File: src/rtl/pattern_det_pkg.sv
// Shared definitions for the serial pattern detector: detector state encoding,
// length-port width helper and the power-on pattern defaults.
package pattern_det_pkg;

    // FILL: fewer than len bits gathered since the last restart.
    // ARMED: at least len bits gathered, every accepted bit can match.
    typedef enum logic {
        ST_FILL  = 1'b0,
        ST_ARMED = 1'b1
    } det_state_t;

    // Width of a length/fill field able to hold 0..pat_w (and pat_w+1 for
    // range checking of incoming lengths).
    function automatic int len_width(input int pat_w);
        return $clog2(pat_w) + 1;
    endfunction

    localparam int         DEF_PAT_W   = 8;
    localparam logic [7:0] DEF_PATTERN = 8'b0001_1011;
    localparam int         DEF_LEN     = 5;
    localparam bit         DEF_OVERLAP = 1'b1;

endpackage

File: src/rtl/sat_counter.sv
// Saturating up-counter with synchronous clear and a sticky saturation flag.
// Clear has priority over increment; the flag sets on the increment that
// reaches all-ones and stays set until cleared or reset.
module sat_counter #(
    parameter int W = 16
) (
    input  logic         clk_i,
    input  logic         rst_i,
    input  logic         clear_i,
    input  logic         inc_i,
    output logic [W-1:0] count_o,
    output logic         sat_o
);

    localparam logic [W-1:0] MAX_COUNT = '1;

    logic [W-1:0] r_count;
    logic         r_sat;

    // Count accepted increments, hold at all-ones, clear wins over increment.
    always_ff @(posedge clk_i or negedge rst_i) begin
        if (!rst_i) begin
            r_count <= '0;
            r_sat   <= 1'b0;
        end else if (clear_i) begin
            r_count <= '0;
            r_sat   <= 1'b0;
        end else if (inc_i && (r_count != MAX_COUNT)) begin
            r_count <= r_count + W'(1);
            if (r_count == (MAX_COUNT - W'(1))) begin
                r_sat <= 1'b1;
            end
        end
    end

    assign count_o = r_count;
    assign sat_o   = r_sat;

endmodule

File: src/rtl/seq_pattern_detector.sv
// Runtime-programmable serial bit-pattern detector. Bits shift into a history
// register when qualified; a masked compare of the low len bits against the
// active pattern yields a registered one-cycle match pulse and bumps a
// saturating match counter. Overlap mode keeps the window armed after a
// match; non-overlap mode restarts filling from zero.
module seq_pattern_detector
    import pattern_det_pkg::*;
#(
    parameter int               PAT_W       = DEF_PAT_W,
    parameter int               CNT_W       = 16,
    parameter logic [PAT_W-1:0] RST_PATTERN = PAT_W'(DEF_PATTERN),
    parameter int               RST_LEN     = DEF_LEN,
    parameter bit               RST_OVERLAP = DEF_OVERLAP,
    localparam int              LEN_W       = len_width(PAT_W)
) (
    input  logic             clk_i,
    input  logic             rst_i,
    input  logic             d_i,
    input  logic             valid_i,
    input  logic             cfg_we_i,
    input  logic [PAT_W-1:0] cfg_pattern_i,
    input  logic [LEN_W-1:0] cfg_len_i,
    input  logic             cfg_overlap_i,
    input  logic             clear_i,
    output logic             pattern_detected_o,
    output logic [CNT_W-1:0] match_count_o,
    output logic             count_sat_o,
    output logic             cfg_err_o
);

    det_state_t       r_state;
    logic [PAT_W-1:0] r_hist;
    logic [LEN_W-1:0] r_fill;
    logic [PAT_W-1:0] r_pat;
    logic [LEN_W-1:0] r_len;
    logic             r_ovl;
    logic             r_pattern_detected;
    logic             r_cfg_err;

    logic [PAT_W-1:0] w_hist_next;
    logic [PAT_W-1:0] w_mask;
    logic [LEN_W-1:0] w_fill_plus1;
    logic [LEN_W-1:0] w_fill_inc;
    logic             w_accept;
    logic             w_fill_ready;
    logic             w_hit;
    logic             w_match;
    logic             w_cfg_len_ok;

    // Compare mask: bit gi takes part in the compare when gi < len.
    for (genvar gi = 0; gi < PAT_W; gi++) begin : g_mask
        assign w_mask[gi] = (LEN_W'(gi) < r_len);
    end

    assign w_accept     = valid_i & ~cfg_we_i;
    assign w_hist_next  = {r_hist[PAT_W-2:0], d_i};
    assign w_fill_plus1 = r_fill + LEN_W'(1);
    assign w_fill_inc   = (r_fill == LEN_W'(PAT_W)) ? r_fill : w_fill_plus1;
    // Once ARMED the window is always full; in FILL the incoming bit completes
    // the window only when exactly len-1 bits are already present.
    assign w_fill_ready = (r_state == ST_ARMED) || (w_fill_plus1 == r_len);
    assign w_hit        = (((w_hist_next ^ r_pat) & w_mask) == '0);
    assign w_match      = w_accept & w_fill_ready & w_hit;
    assign w_cfg_len_ok = (cfg_len_i != '0) && (cfg_len_i <= LEN_W'(PAT_W));

    // Detector FSM: config loading, bit shifting, fill tracking and pulses.
    always_ff @(posedge clk_i or negedge rst_i) begin
        if (!rst_i) begin
            r_state            <= ST_FILL;
            r_hist             <= '0;
            r_fill             <= '0;
            r_pat              <= RST_PATTERN;
            r_len              <= LEN_W'(RST_LEN);
            r_ovl              <= RST_OVERLAP;
            r_pattern_detected <= 1'b0;
            r_cfg_err          <= 1'b0;
        end else begin
            r_pattern_detected <= 1'b0;
            r_cfg_err          <= 1'b0;
            if (cfg_we_i) begin
                // A config cycle never consumes d_i, legal or not.
                if (w_cfg_len_ok) begin
                    r_pat   <= cfg_pattern_i;
                    r_len   <= cfg_len_i;
                    r_ovl   <= cfg_overlap_i;
                    r_fill  <= '0;
                    r_state <= ST_FILL;
                end else begin
                    r_cfg_err <= 1'b1;
                end
            end else if (valid_i) begin
                r_hist <= w_hist_next;
                if (w_match) begin
                    r_pattern_detected <= 1'b1;
                    if (r_ovl) begin
                        r_fill  <= w_fill_inc;
                        r_state <= ST_ARMED;
                    end else begin
                        // History is left in place; fill=0 hides it.
                        r_fill  <= '0;
                        r_state <= ST_FILL;
                    end
                end else begin
                    r_fill  <= w_fill_inc;
                    r_state <= (w_fill_inc >= r_len) ? ST_ARMED : ST_FILL;
                end
            end
        end
    end

    sat_counter #(
        .W (CNT_W)
    ) u_match_cnt (
        .clk_i   (clk_i),
        .rst_i   (rst_i),
        .clear_i (clear_i),
        .inc_i   (w_match),
        .count_o (match_count_o),
        .sat_o   (count_sat_o)
    );

    assign pattern_detected_o = r_pattern_detected;
    assign cfg_err_o          = r_cfg_err;

endmodule

File: config.mk
export PLATFORM = asap7
export DESIGN_NAME = seq_pattern_detector
export DESIGN_NICKNAME = d
export VERILOG_FILES = /design/src/rtl/pattern_det_pkg.sv /design/src/rtl/sat_counter.sv /design/src/rtl/seq_pattern_detector.sv
export SDC_FILE = /design/constraint.sdc
export NUM_CORES = 1
export LEC_CHECK = 0
export BUFFER_PORTS_ARGS = -buffer_cell BUFx2_ASAP7_75t_R
export CAP_MARGIN = 20
export CELL_PAD_IN_SITES_DETAIL_PLACEMENT = 0
export CELL_PAD_IN_SITES_GLOBAL_PLACEMENT = 2
export CORE_MARGIN = 2.5
export CORE_UTILIZATION = 25
export CORNER = TC
export CTS_CLUSTER_DIAMETER = 30
export DETAILED_ROUTE_END_ITERATION = 12
export GPL_ROUTABILITY_DRIVEN = 0
export MAX_ROUTING_LAYER = M5
export PLACE_DENSITY = 0.67
export SLEW_MARGIN = 20
export SYNTH_ARGS = -nofsm -noshare
export SYNTH_HDL_FRONTEND = slang
export SYNTH_SLANG_ARGS = --single-unit
File: constraint.sdc
# times in ps, capacitances in fF
create_clock -name clk_i -period 385 [get_ports clk_i]
set_input_delay 38.5 -clock clk_i [delete_from_list [all_inputs] [get_ports clk_i]]
set_output_delay 38.5 -clock clk_i [all_outputs]
set_load 2 [all_outputs]
Yosys cells after proc, flatten, opt, wreduce, memory -nomap -nowiden. Cells that the tools add are included.

Register bits: 44. Input bits: 19. Logic and storage cells: 67.

Add/sub/neg operators: 2. Magnitude comparators: 10. Equal/unequal tests: 5. Multiplexer cells: 22. Bitwise logic cells: 6. Reductions and logical operators: 12.

Operators by type and width (count): two-way mux 16 bit (2); two-way mux 4 bit (6); adder 16 x 1 -> 16 bit, second input constant (1); equality test 16 bit, second input constant (1); < comparator 3 x 4 -> 1 bit, first input constant (4); != test 16 bit, second input constant (1); two-way mux 1 bit (14); bitwise AND 8 bit (1); zero test 8 bit (1); < comparator 1 x 4 -> 1 bit, first input constant (2); < comparator 2 x 4 -> 1 bit, first input constant (2); AND reduction 2 bit (4); bitwise XOR 8 bit (1); nonzero test 2 bit (3); adder 4 x 1 -> 4 bit, second input constant (1); equality test 4 bit (1); equality test 4 bit, second input constant (1); greater-or-equal comparator 4 bit (1); <= comparator 4 bit, second input constant (1); nonzero test 4 bit (1); bitwise AND 1 bit (3); logical AND 1 bit (2); != test 2 x 1 -> 1 bit, second input constant (1); logical OR 1 bit (1); NOT 1 bit (1).

Depth between registers and ports, before layout. Gate-level depths: netlist (run 1).

Depth in word-level cells: 8. Gate-level depth with buffers: 9. Mapped depth without buffers: 8.

By module. A second synthesis (run 1) with hierarchy kept.

Cells, all modules: 261. Area total of the unflattened synthesis: 38.229 um2.

Modules (own cells, without submodules): seq_pattern_detector (times used 1, cells an instance 161, area each 24.144 um2, seq. area each 10.235 um2); sat_counter (times used 1, cells an instance 100, area each 14.084 um2, seq. area each 6.444 um2).

Least setup slack after synthesis (run 1). OpenSTA, ideal clock, no wires.

Path type: register to register. Start point: register r_fill[1]. End point: register u_match_cnt.r_count[15] (netlist: u_match_cnt.count_o[15]). Setup time: 28.2 ps. Arrival: 302.2 ps. Slack: 54.6 ps. Cell stages (with the launch flop): 10. Path buffers: 2. Clock period less this slack: 330.4 ps. Cells stage by stage: DFFASRHQNx1 -> BUFx3 -> OR3x1 -> XNOR2x1 -> XOR2x2 -> AO21x2 -> NAND2x2 -> BUFx6f -> OR3x2 -> OAI22x1.

Longest elaborated chain between the ends: 7.

Ends and longest elaborated chain: start: declaration (RTL line seq_pattern_detector.sv:33) `logic [LEN_W-1:0] r_fill;`; start signal: assignment (RTL line seq_pattern_detector.sv:96) `r_fill <= w_fill_inc;`; start signal: assignment (RTL line seq_pattern_detector.sv:104) `r_fill <= w_fill_inc;`; adder 4 x 1 -> 4 bit (RTL line seq_pattern_detector.sv:57) `assign w_fill_plus1 = r_fill + LEN_W'(1);`; equality test 4 bit (RTL line seq_pattern_detector.sv:61) `assign w_fill_ready = (r_state == ST_ARMED) || (w_fill_plus1 == r_len);`; logical OR 1 bit (RTL line seq_pattern_detector.sv:61); bitwise AND 1 bit (2 in series) (RTL line seq_pattern_detector.sv:63) `assign w_match = w_accept & w_fill_ready & w_hit;`; logical AND 1 bit (RTL line sat_counter.sv:28) `end else if (inc_i && (r_count != MAX_COUNT)) begin`; nonzero test 2 bit (no line); end signal: assignment (RTL line sat_counter.sv:29) `r_count <= r_count + W'(1);`; end: declaration (RTL line sat_counter.sv:17) `logic [W-1:0] r_count;`.

Every way passes these cells. A chain may end at the register's enable or synchronous reset.

Worst setup path after layout (run 1).
Start point: register r_len[2]. End point: register u_match_cnt.r_count[6] (netlist: u_match_cnt.count_o[6]).

Longest elaborated chain between the ends: 6. Elaborated cells between the ends (all ways): 16. Classes of those cells: order compare: 8; eq/ne: 1; bitwise: 3; reduce/logical: 4.

Ends and longest elaborated chain: start: declaration (RTL line seq_pattern_detector.sv:35) `logic [LEN_W-1:0] r_len;`; start signal: assignment (RTL line seq_pattern_detector.sv:73) `r_len <= LEN_W'(RST_LEN);`; start signal: assignment (RTL line seq_pattern_detector.sv:84) `r_len <= cfg_len_i;`; < comparator 1 x 4 -> 1 bit (tied with other cells) (RTL line seq_pattern_detector.sv:52) `assign w_mask[gi] = (LEN_W'(gi) < r_len);`; bitwise AND 8 bit / logical OR 1 bit (equally long branches) (RTL line seq_pattern_detector.sv:62, seq_pattern_detector.sv:61); zero test 8 bit / bitwise AND 1 bit (equally long branches) (RTL line seq_pattern_detector.sv:62, seq_pattern_detector.sv:63); bitwise AND 1 bit (*) (RTL line seq_pattern_detector.sv:63); logical AND 1 bit (*) (RTL line sat_counter.sv:28); nonzero test 2 bit (no line) (*).

Mark *: on every way between the ends. The rest lies on a longest branch, timed or not.

==> results of run 1 <==
synthesized netlist by cell type (4+ instances only):
cell,instances,area [sq um]
BUFx2,7,0.510
AND2x2,6,0.525
AO32x1,4,0.467
OR4x1,8,0.816
OAI21x1,13,1.52
DFFASRHQNx1,44,16.7
AOI21x1,9,1.05
NAND2x1,6,0.525
OR2x2,6,0.525
AO21x1,21,1.84
OR3x1,12,1.05
OA211x2,13,1.52
INVx1,29,1.27
AND3x1,14,1.22
XNOR2x2,11,1.76
NOR2x1,16,1.40
cell families after synthesis:
family	Yosys count	synth area share (%)
xor+xnor	15	6.40
buf+inv	45	7.24
compound gates	73	22.1
simple gates	81	20.0
other cells	1	0.116
flops	44	44.1
path summary, 6_finish.rpt:
kind                       slack [ps]                            endpoint                     startpoint  depth (start not counted)
max                                40  u_match_cnt.count_o[6]$_DFFE_PN0P_           r_len[2]$_DFFE_PN1P_                          9
min                                 4               r_hist[0]$_DFFE_PN0P_                            d_i                          2
max reg2reg                        40  u_match_cnt.count_o[6]$_DFFE_PN0P_           r_len[2]$_DFFE_PN1P_                          9
min reg2reg                        57       u_match_cnt.sat_o$_DFFE_PN0P_  u_match_cnt.sat_o$_DFFE_PN0P_                          1
max in group asynchronous         284                 r_state$_DFFE_PN0P_                          rst_i                          3
min in group asynchronous           9                r_len[3]$_DFFE_PN0P_                          rst_i                          2
per-stage QoR:
| stage | setup WS, ps | power [mW] | hold WS [ps] |
|---|---|---|---|
| 2_1_floorplan | 54.6 | 0.213 | 11.8 |
| 4_1_cts | 38.7 | 0.310 | 1.58 |
| 3_3_place_gp | 41.2 | 0.228 | 57.5 |
| 5_1_grt | 27.6 | 0.320 | 0.0773 |
| 6_report | 39.7 | 0.307 | 3.69 |
| 3_5_place_dp | 40.6 | 0.228 | 57.7 |
layout make-up:
type	count	area (sq um)	share of cell area, %
multi-input cells	169	18.4	39.7
inverters	31	1.41	3.06
well taps	88	2.57	5.55
flip-flops and latches	44	16.7	36.1
clock buffers	8	0.831	1.80
tie cells	44	1.92	4.16
repair buffers	58	4.45	9.62
where the power goes:
group | switching (mW) | internal, mW | leakage [nW] | total, mW
clock | 0.0430 | 0.0373 | 0.972 | 0.0803
sequential | 0.0131 | 0.112 | 7.01 | 0.125
combinational | 0.0468 | 0.0546 | 24.1 | 0.101
flip-flops by register name, summed over array words and instances, names as in the netlist:
signal               flops
r_ovl                    1
cfg_err_o                1
r_hist                   7
r_state                  1
pattern_detected_o       1
r_fill                   4
u_match_cnt.sat_o        1
u_match_cnt.count_o     16
r_len                    4
r_pat                    8
layer usage:
| layer | track usage (%) | part of all wire (%) |
|---|---|---|
| M2 | 7.26 | 42 |
| M3 | 6.23 | 46 |
| M4 | 1.95 | 9.7 |
| M5 | 0.883 | 2.4 |
| M6 | - | 0 |
| M7 | - | 0 |
repair_timing:
action	4_1_cts	5_1_grt
endpoints found under the setup margin	0	0
resized for setup	0	0
hold buffers	10	0
hold endpoints to repair	24	0
==> impl_metrics.tcl, run 1 <==
set metrics [dict create \
    critPathKind "flop to flop" \
    stdcell_area_sq_um 46.2 \
    fin_skew_ps 3.57 \
    netlist_area_sq_um 37.8 \
    dr_wl_m4_um 81 \
    finalSetupTns_ps 0 \
    grt_pass1_wl_um 1290 \
    core_sq_um 146 \
    ys.flop_type "DFFASRHQNx1" \
    clkTransAtPathRegs_ps 24 \
    drt_iter0_markers 77 \
    dieArea_sq_um 299 \
    rsz0062_at_grt "false" \
    ys_seq_elements 44 \
    drc 0 \
    hpwl_um 644 \
    fillers 724 \
    cp_max_fo 11 \
    min_period_over_period_pct 89.7 \
    mostFrequentLayoutCell "BUFx2" \
    via_per_inst 6.09 \
    die_y_um 17.3 \
    syn_inst 259 \
    clock_latency_ps 58 \
    powerDensity_nw_per_um2 6640 \
    rows 44 \
    final_cell_mix "BUFx2 (49), DFFASRHQNx1 (44), TIEHIx1 (44)" \
    clock-root-buffer "BUFx4" \
    cts_htree_levels 2 \
    max_slew_margin_pct 63.0 \
    fin_nets 372 \
    clock-sinks 44 \
    n_antenna_cell 0 \
    num_vias 2691 \
    crit_path_max_incr_delay_ps 62 \
    slew_viol_final 0 \
    slowest_stage "DFFASRHQNx1" \
    stdcell_count 442 \
    firstDrtPassIters 3 \
    start_kind "flop" \
    gr-total-overflow 0 \
    ys_types 38 \
    worst-path-buf-inv 2 \
    setup_viol_count_final 0 \
    wirelength_um 832 \
    m2_length_um 346 \
    drive_gt1_share_pct 34.5 \
    grt_pass1_vias 2464 \
    worstPathRequired_ps 426 \
    critPathCaptureType "flop" \
    area_growth_pct 22.2 \
    grtUsageTotal_pct 4.35 \
    place_inst 424 \
    finalHoldViolations 0 \
    worst-endpoint-arrival_ps 386 \
    ant_nets 0 \
    worstMarginPinSlew_ps 118 \
    syn_area_per_cell_sq_um 0.146 \
    ys_async_sr_fraction_pct 100 \
    numCtsBuffers 5 \
    path_cells "BUFx3 > XNOR2x2 > AND5x1 > OR3x1 > AO21x2 > NAND2x2 > BUFx6f > OR4x1 > AND3x1" \
    postCtsSetupBuffers 0 \
    ios 38 \
    max_freq_ghz 2.90 \
    yosysWarnings 1 \
    wl_per_cell_um 1.88 \
    maxCapViolations 0 \
    clock_path_buffers 2 \
    finish.utilization_pct 31.7 \
    status "complete, no violations" \
    leakagePower_nw 32.1 \
    seq_area_frac_synth_pct 44.1 \
    grt_max_degree 25 \
    finalCriticalPeriod_ps 345 \
    crit_family "simple AND/OR/NAND/NOR gates" \
    hold_path.class "input port to flop" \
    initial_core_util_pct 26.0 \
    tritoncts "built" \
    routed-wl-m3_um 382 \
    port_buffers 37 \
    dpl_cell_area_sq_um 44.7 \
    vdd.ir_drop.worst_v 0.00153 \
    die_x_um 17.3 \
]
Power figures use the tool's default switching activity.
==> inputs of run 2 (changes only) <==
clock period = 410 ps   (was 385 ps; I/O delays follow)
==> impl_metrics.tcl, run 2 (same netlist as run 1, synthesis figures left out) <==
set metrics [dict create \
    min_period_over_period_pct 91.0 \
    hpwl_um 651 \
    worst-endpoint-arrival_ps 426 \
    drt_iter0_markers 38 \
    initial_core_util_pct 26.0 \
    start_kind "flop" \
    cts_resized 0 \
    worstPathRequired_ps 462 \
    wirelength_um 836 \
    wl_per_cell_um 1.90 \
    crit_cells 8 \
    grt_pass1_vias 2481 \
    max_freq_ghz 2.68 \
    pre_cts_ws_ps 41.1 \
    rr_worst_depth 8 \
    clock_latency_ps 58 \
    regArea_sq_um 16.7 \
    crit_family "compound AO/OA/AOI/OAI gates" \
    n_antenna_cell 0 \
    clock-sinks 44 \
    critPathCaptureType "flop" \
    stdcell_area_sq_um 46.1 \
    via_per_inst 6.09 \
    gr-total-overflow 0 \
    cp_common_cell "OA211x2" \
    worst-path-buf-inv 1 \
    tritoncts "built" \
    finish.utilization_pct 31.7 \
    cp_max_fo 13 \
    die_y_um 17.3 \
    core_sq_um 146 \
    drive_gt1_share_pct 34.1 \
    whs_ps -0.605 \
    dr_wl_m4_um 71 \
    slew_viol_final 0 \
    finalSetupTns_ps 0 \
    m2_length_um 347 \
    leakagePower_nw 31.9 \
    fillers 707 \
    hold_path.class "input port to async pin" \
    worstMarginPinSlew_ps 151 \
    fin_nets 371 \
    dieArea_sq_um 299 \
    multi_input_area_sq_um 18.4 \
    routed-wl-m3_um 390 \
    critPathKind "flop to flop" \
    max_slew_margin_pct 52.9 \
    clock-root-buffer "BUFx4" \
    fin_ws_ps 36.8 \
    clock_path_buffers 2 \
    rr_startpoint "r_len[2]$_DFFE_PN1P_" \
    firstDrtPassIters 3 \
    status "finished, violations left" \
    die_x_um 17.3 \
    powerDensity_nw_per_um2 6300 \
    grt_pass1_wl_um 1320 \
    ios 38 \
    rows 44 \
    grtUsageTotal_pct 4.46 \
    dpl_cell_area_sq_um 44.6 \
    critPathLaunch "r_len[2]$_DFFE_PN1P_" \
    fin_skew_ps 3.60 \
    slowest_stage "DFFASRHQNx1" \
    grt_max_degree 28 \
    mostFrequentLayoutCell "BUFx2" \
    violations "negative hold slack" \
    numCtsBuffers 5 \
    ant_nets 0 \
    clkTransAtPathRegs_ps 26 \
    cts_htree_levels 2 \
    port_buffers 37 \
    crit_path_max_incr_delay_ps 86 \
    path_cells "OA211x2 > OA22x2 > OA211x2 > OA211x2 > NAND2x2 > BUFx3 > OAI21x1 > OA211x2" \
    setup_viol_count_final 0 \
    finalCriticalPeriod_ps 373 \
    finalHoldViolations 1 \
    rsz0062_at_grt "false" \
    num_vias 2679 \
    final_cell_mix "BUFx2 (46), DFFASRHQNx1 (44), TIEHIx1 (44)" \
    largest_reg_flops 16 \
    vdd.ir_drop.worst_v 0.00149 \
    drc 0 \
    area_growth_pct 21.9 \
    maxCapViolations 0 \
]
## run 2: worst reg2reg max path: cells and delay by family (launching register included)
family                 cells  stage delay [ps]
AO/OA/AOI/OAI              6              203
buffers and inverters      1               43
flip-flops                 1               86
AND/OR/NAND/NOR            1               37
## run 2: cell type report
| type | instances | area share [%] |
|---|---|---|
| tie cells | 44 | 4.17 |
| well taps | 88 | 5.56 |
| inverters | 31 | 3.07 |
| multi-input cells | 169 | 39.8 |
| repair buffers | 57 | 9.36 |
| clock buffers | 7 | 1.86 |
| flip-flops and latches | 44 | 36.2 |
## run 2: path summary, 6_finish.rpt
| check | to | slack, ps |
|---|---|---|
| worst max register to register | u_match_cnt.count_o[9]$_DFFE_PN0P_ | 37 |
| worst min register to register | u_match_cnt.sat_o$_DFFE_PN0P_ | 57 |
| worst min-delay path | r_state$_DFFE_PN0P_ | -0.6 |
| min in group clk_i | r_hist[0]$_DFFE_PN0P_ | 5 |
| max in group asynchronous | u_match_cnt.count_o[13]$_DFFE_PN0P_ | 323 |
| worst max-delay path | u_match_cnt.count_o[9]$_DFFE_PN0P_ | 37 |
## run 2: what timing repair did
action                                 4_1_cts  5_1_grt
endpoints found under the hold margin       11        0
hold buffers                                 9        0
setup buffers                                0        0
## run 2: metal layers
metal | vias up | GRT usage [%] | part of all wire, %
M7 | - | - | 0
M6 | 0 | - | 0
M5 | 0 | 1.03 | 3.1
M4 | 22 | 1.78 | 8.5
M3 | 87 | 6.45 | 47
M2 | 1531 | 7.44 | 42
M1 | 1039 | - | -
## run 2: metrics by stage
step,hold slack (ps),total power [mW],std cells
CTS,2.96,0.294,440
global route,2.38,0.304,440
finish,-0.605,0.291,440
detailed placement,58.2,0.214,424
global placement,57.5,0.214,424
floorplan,14.3,0.200,302
## run 2: power breakdown
group / internal [mW] / switching, mW
Combinational: 0.0507 / 0.0430
Sequential: 0.105 / 0.0124
Clock: 0.0384 / 0.0407
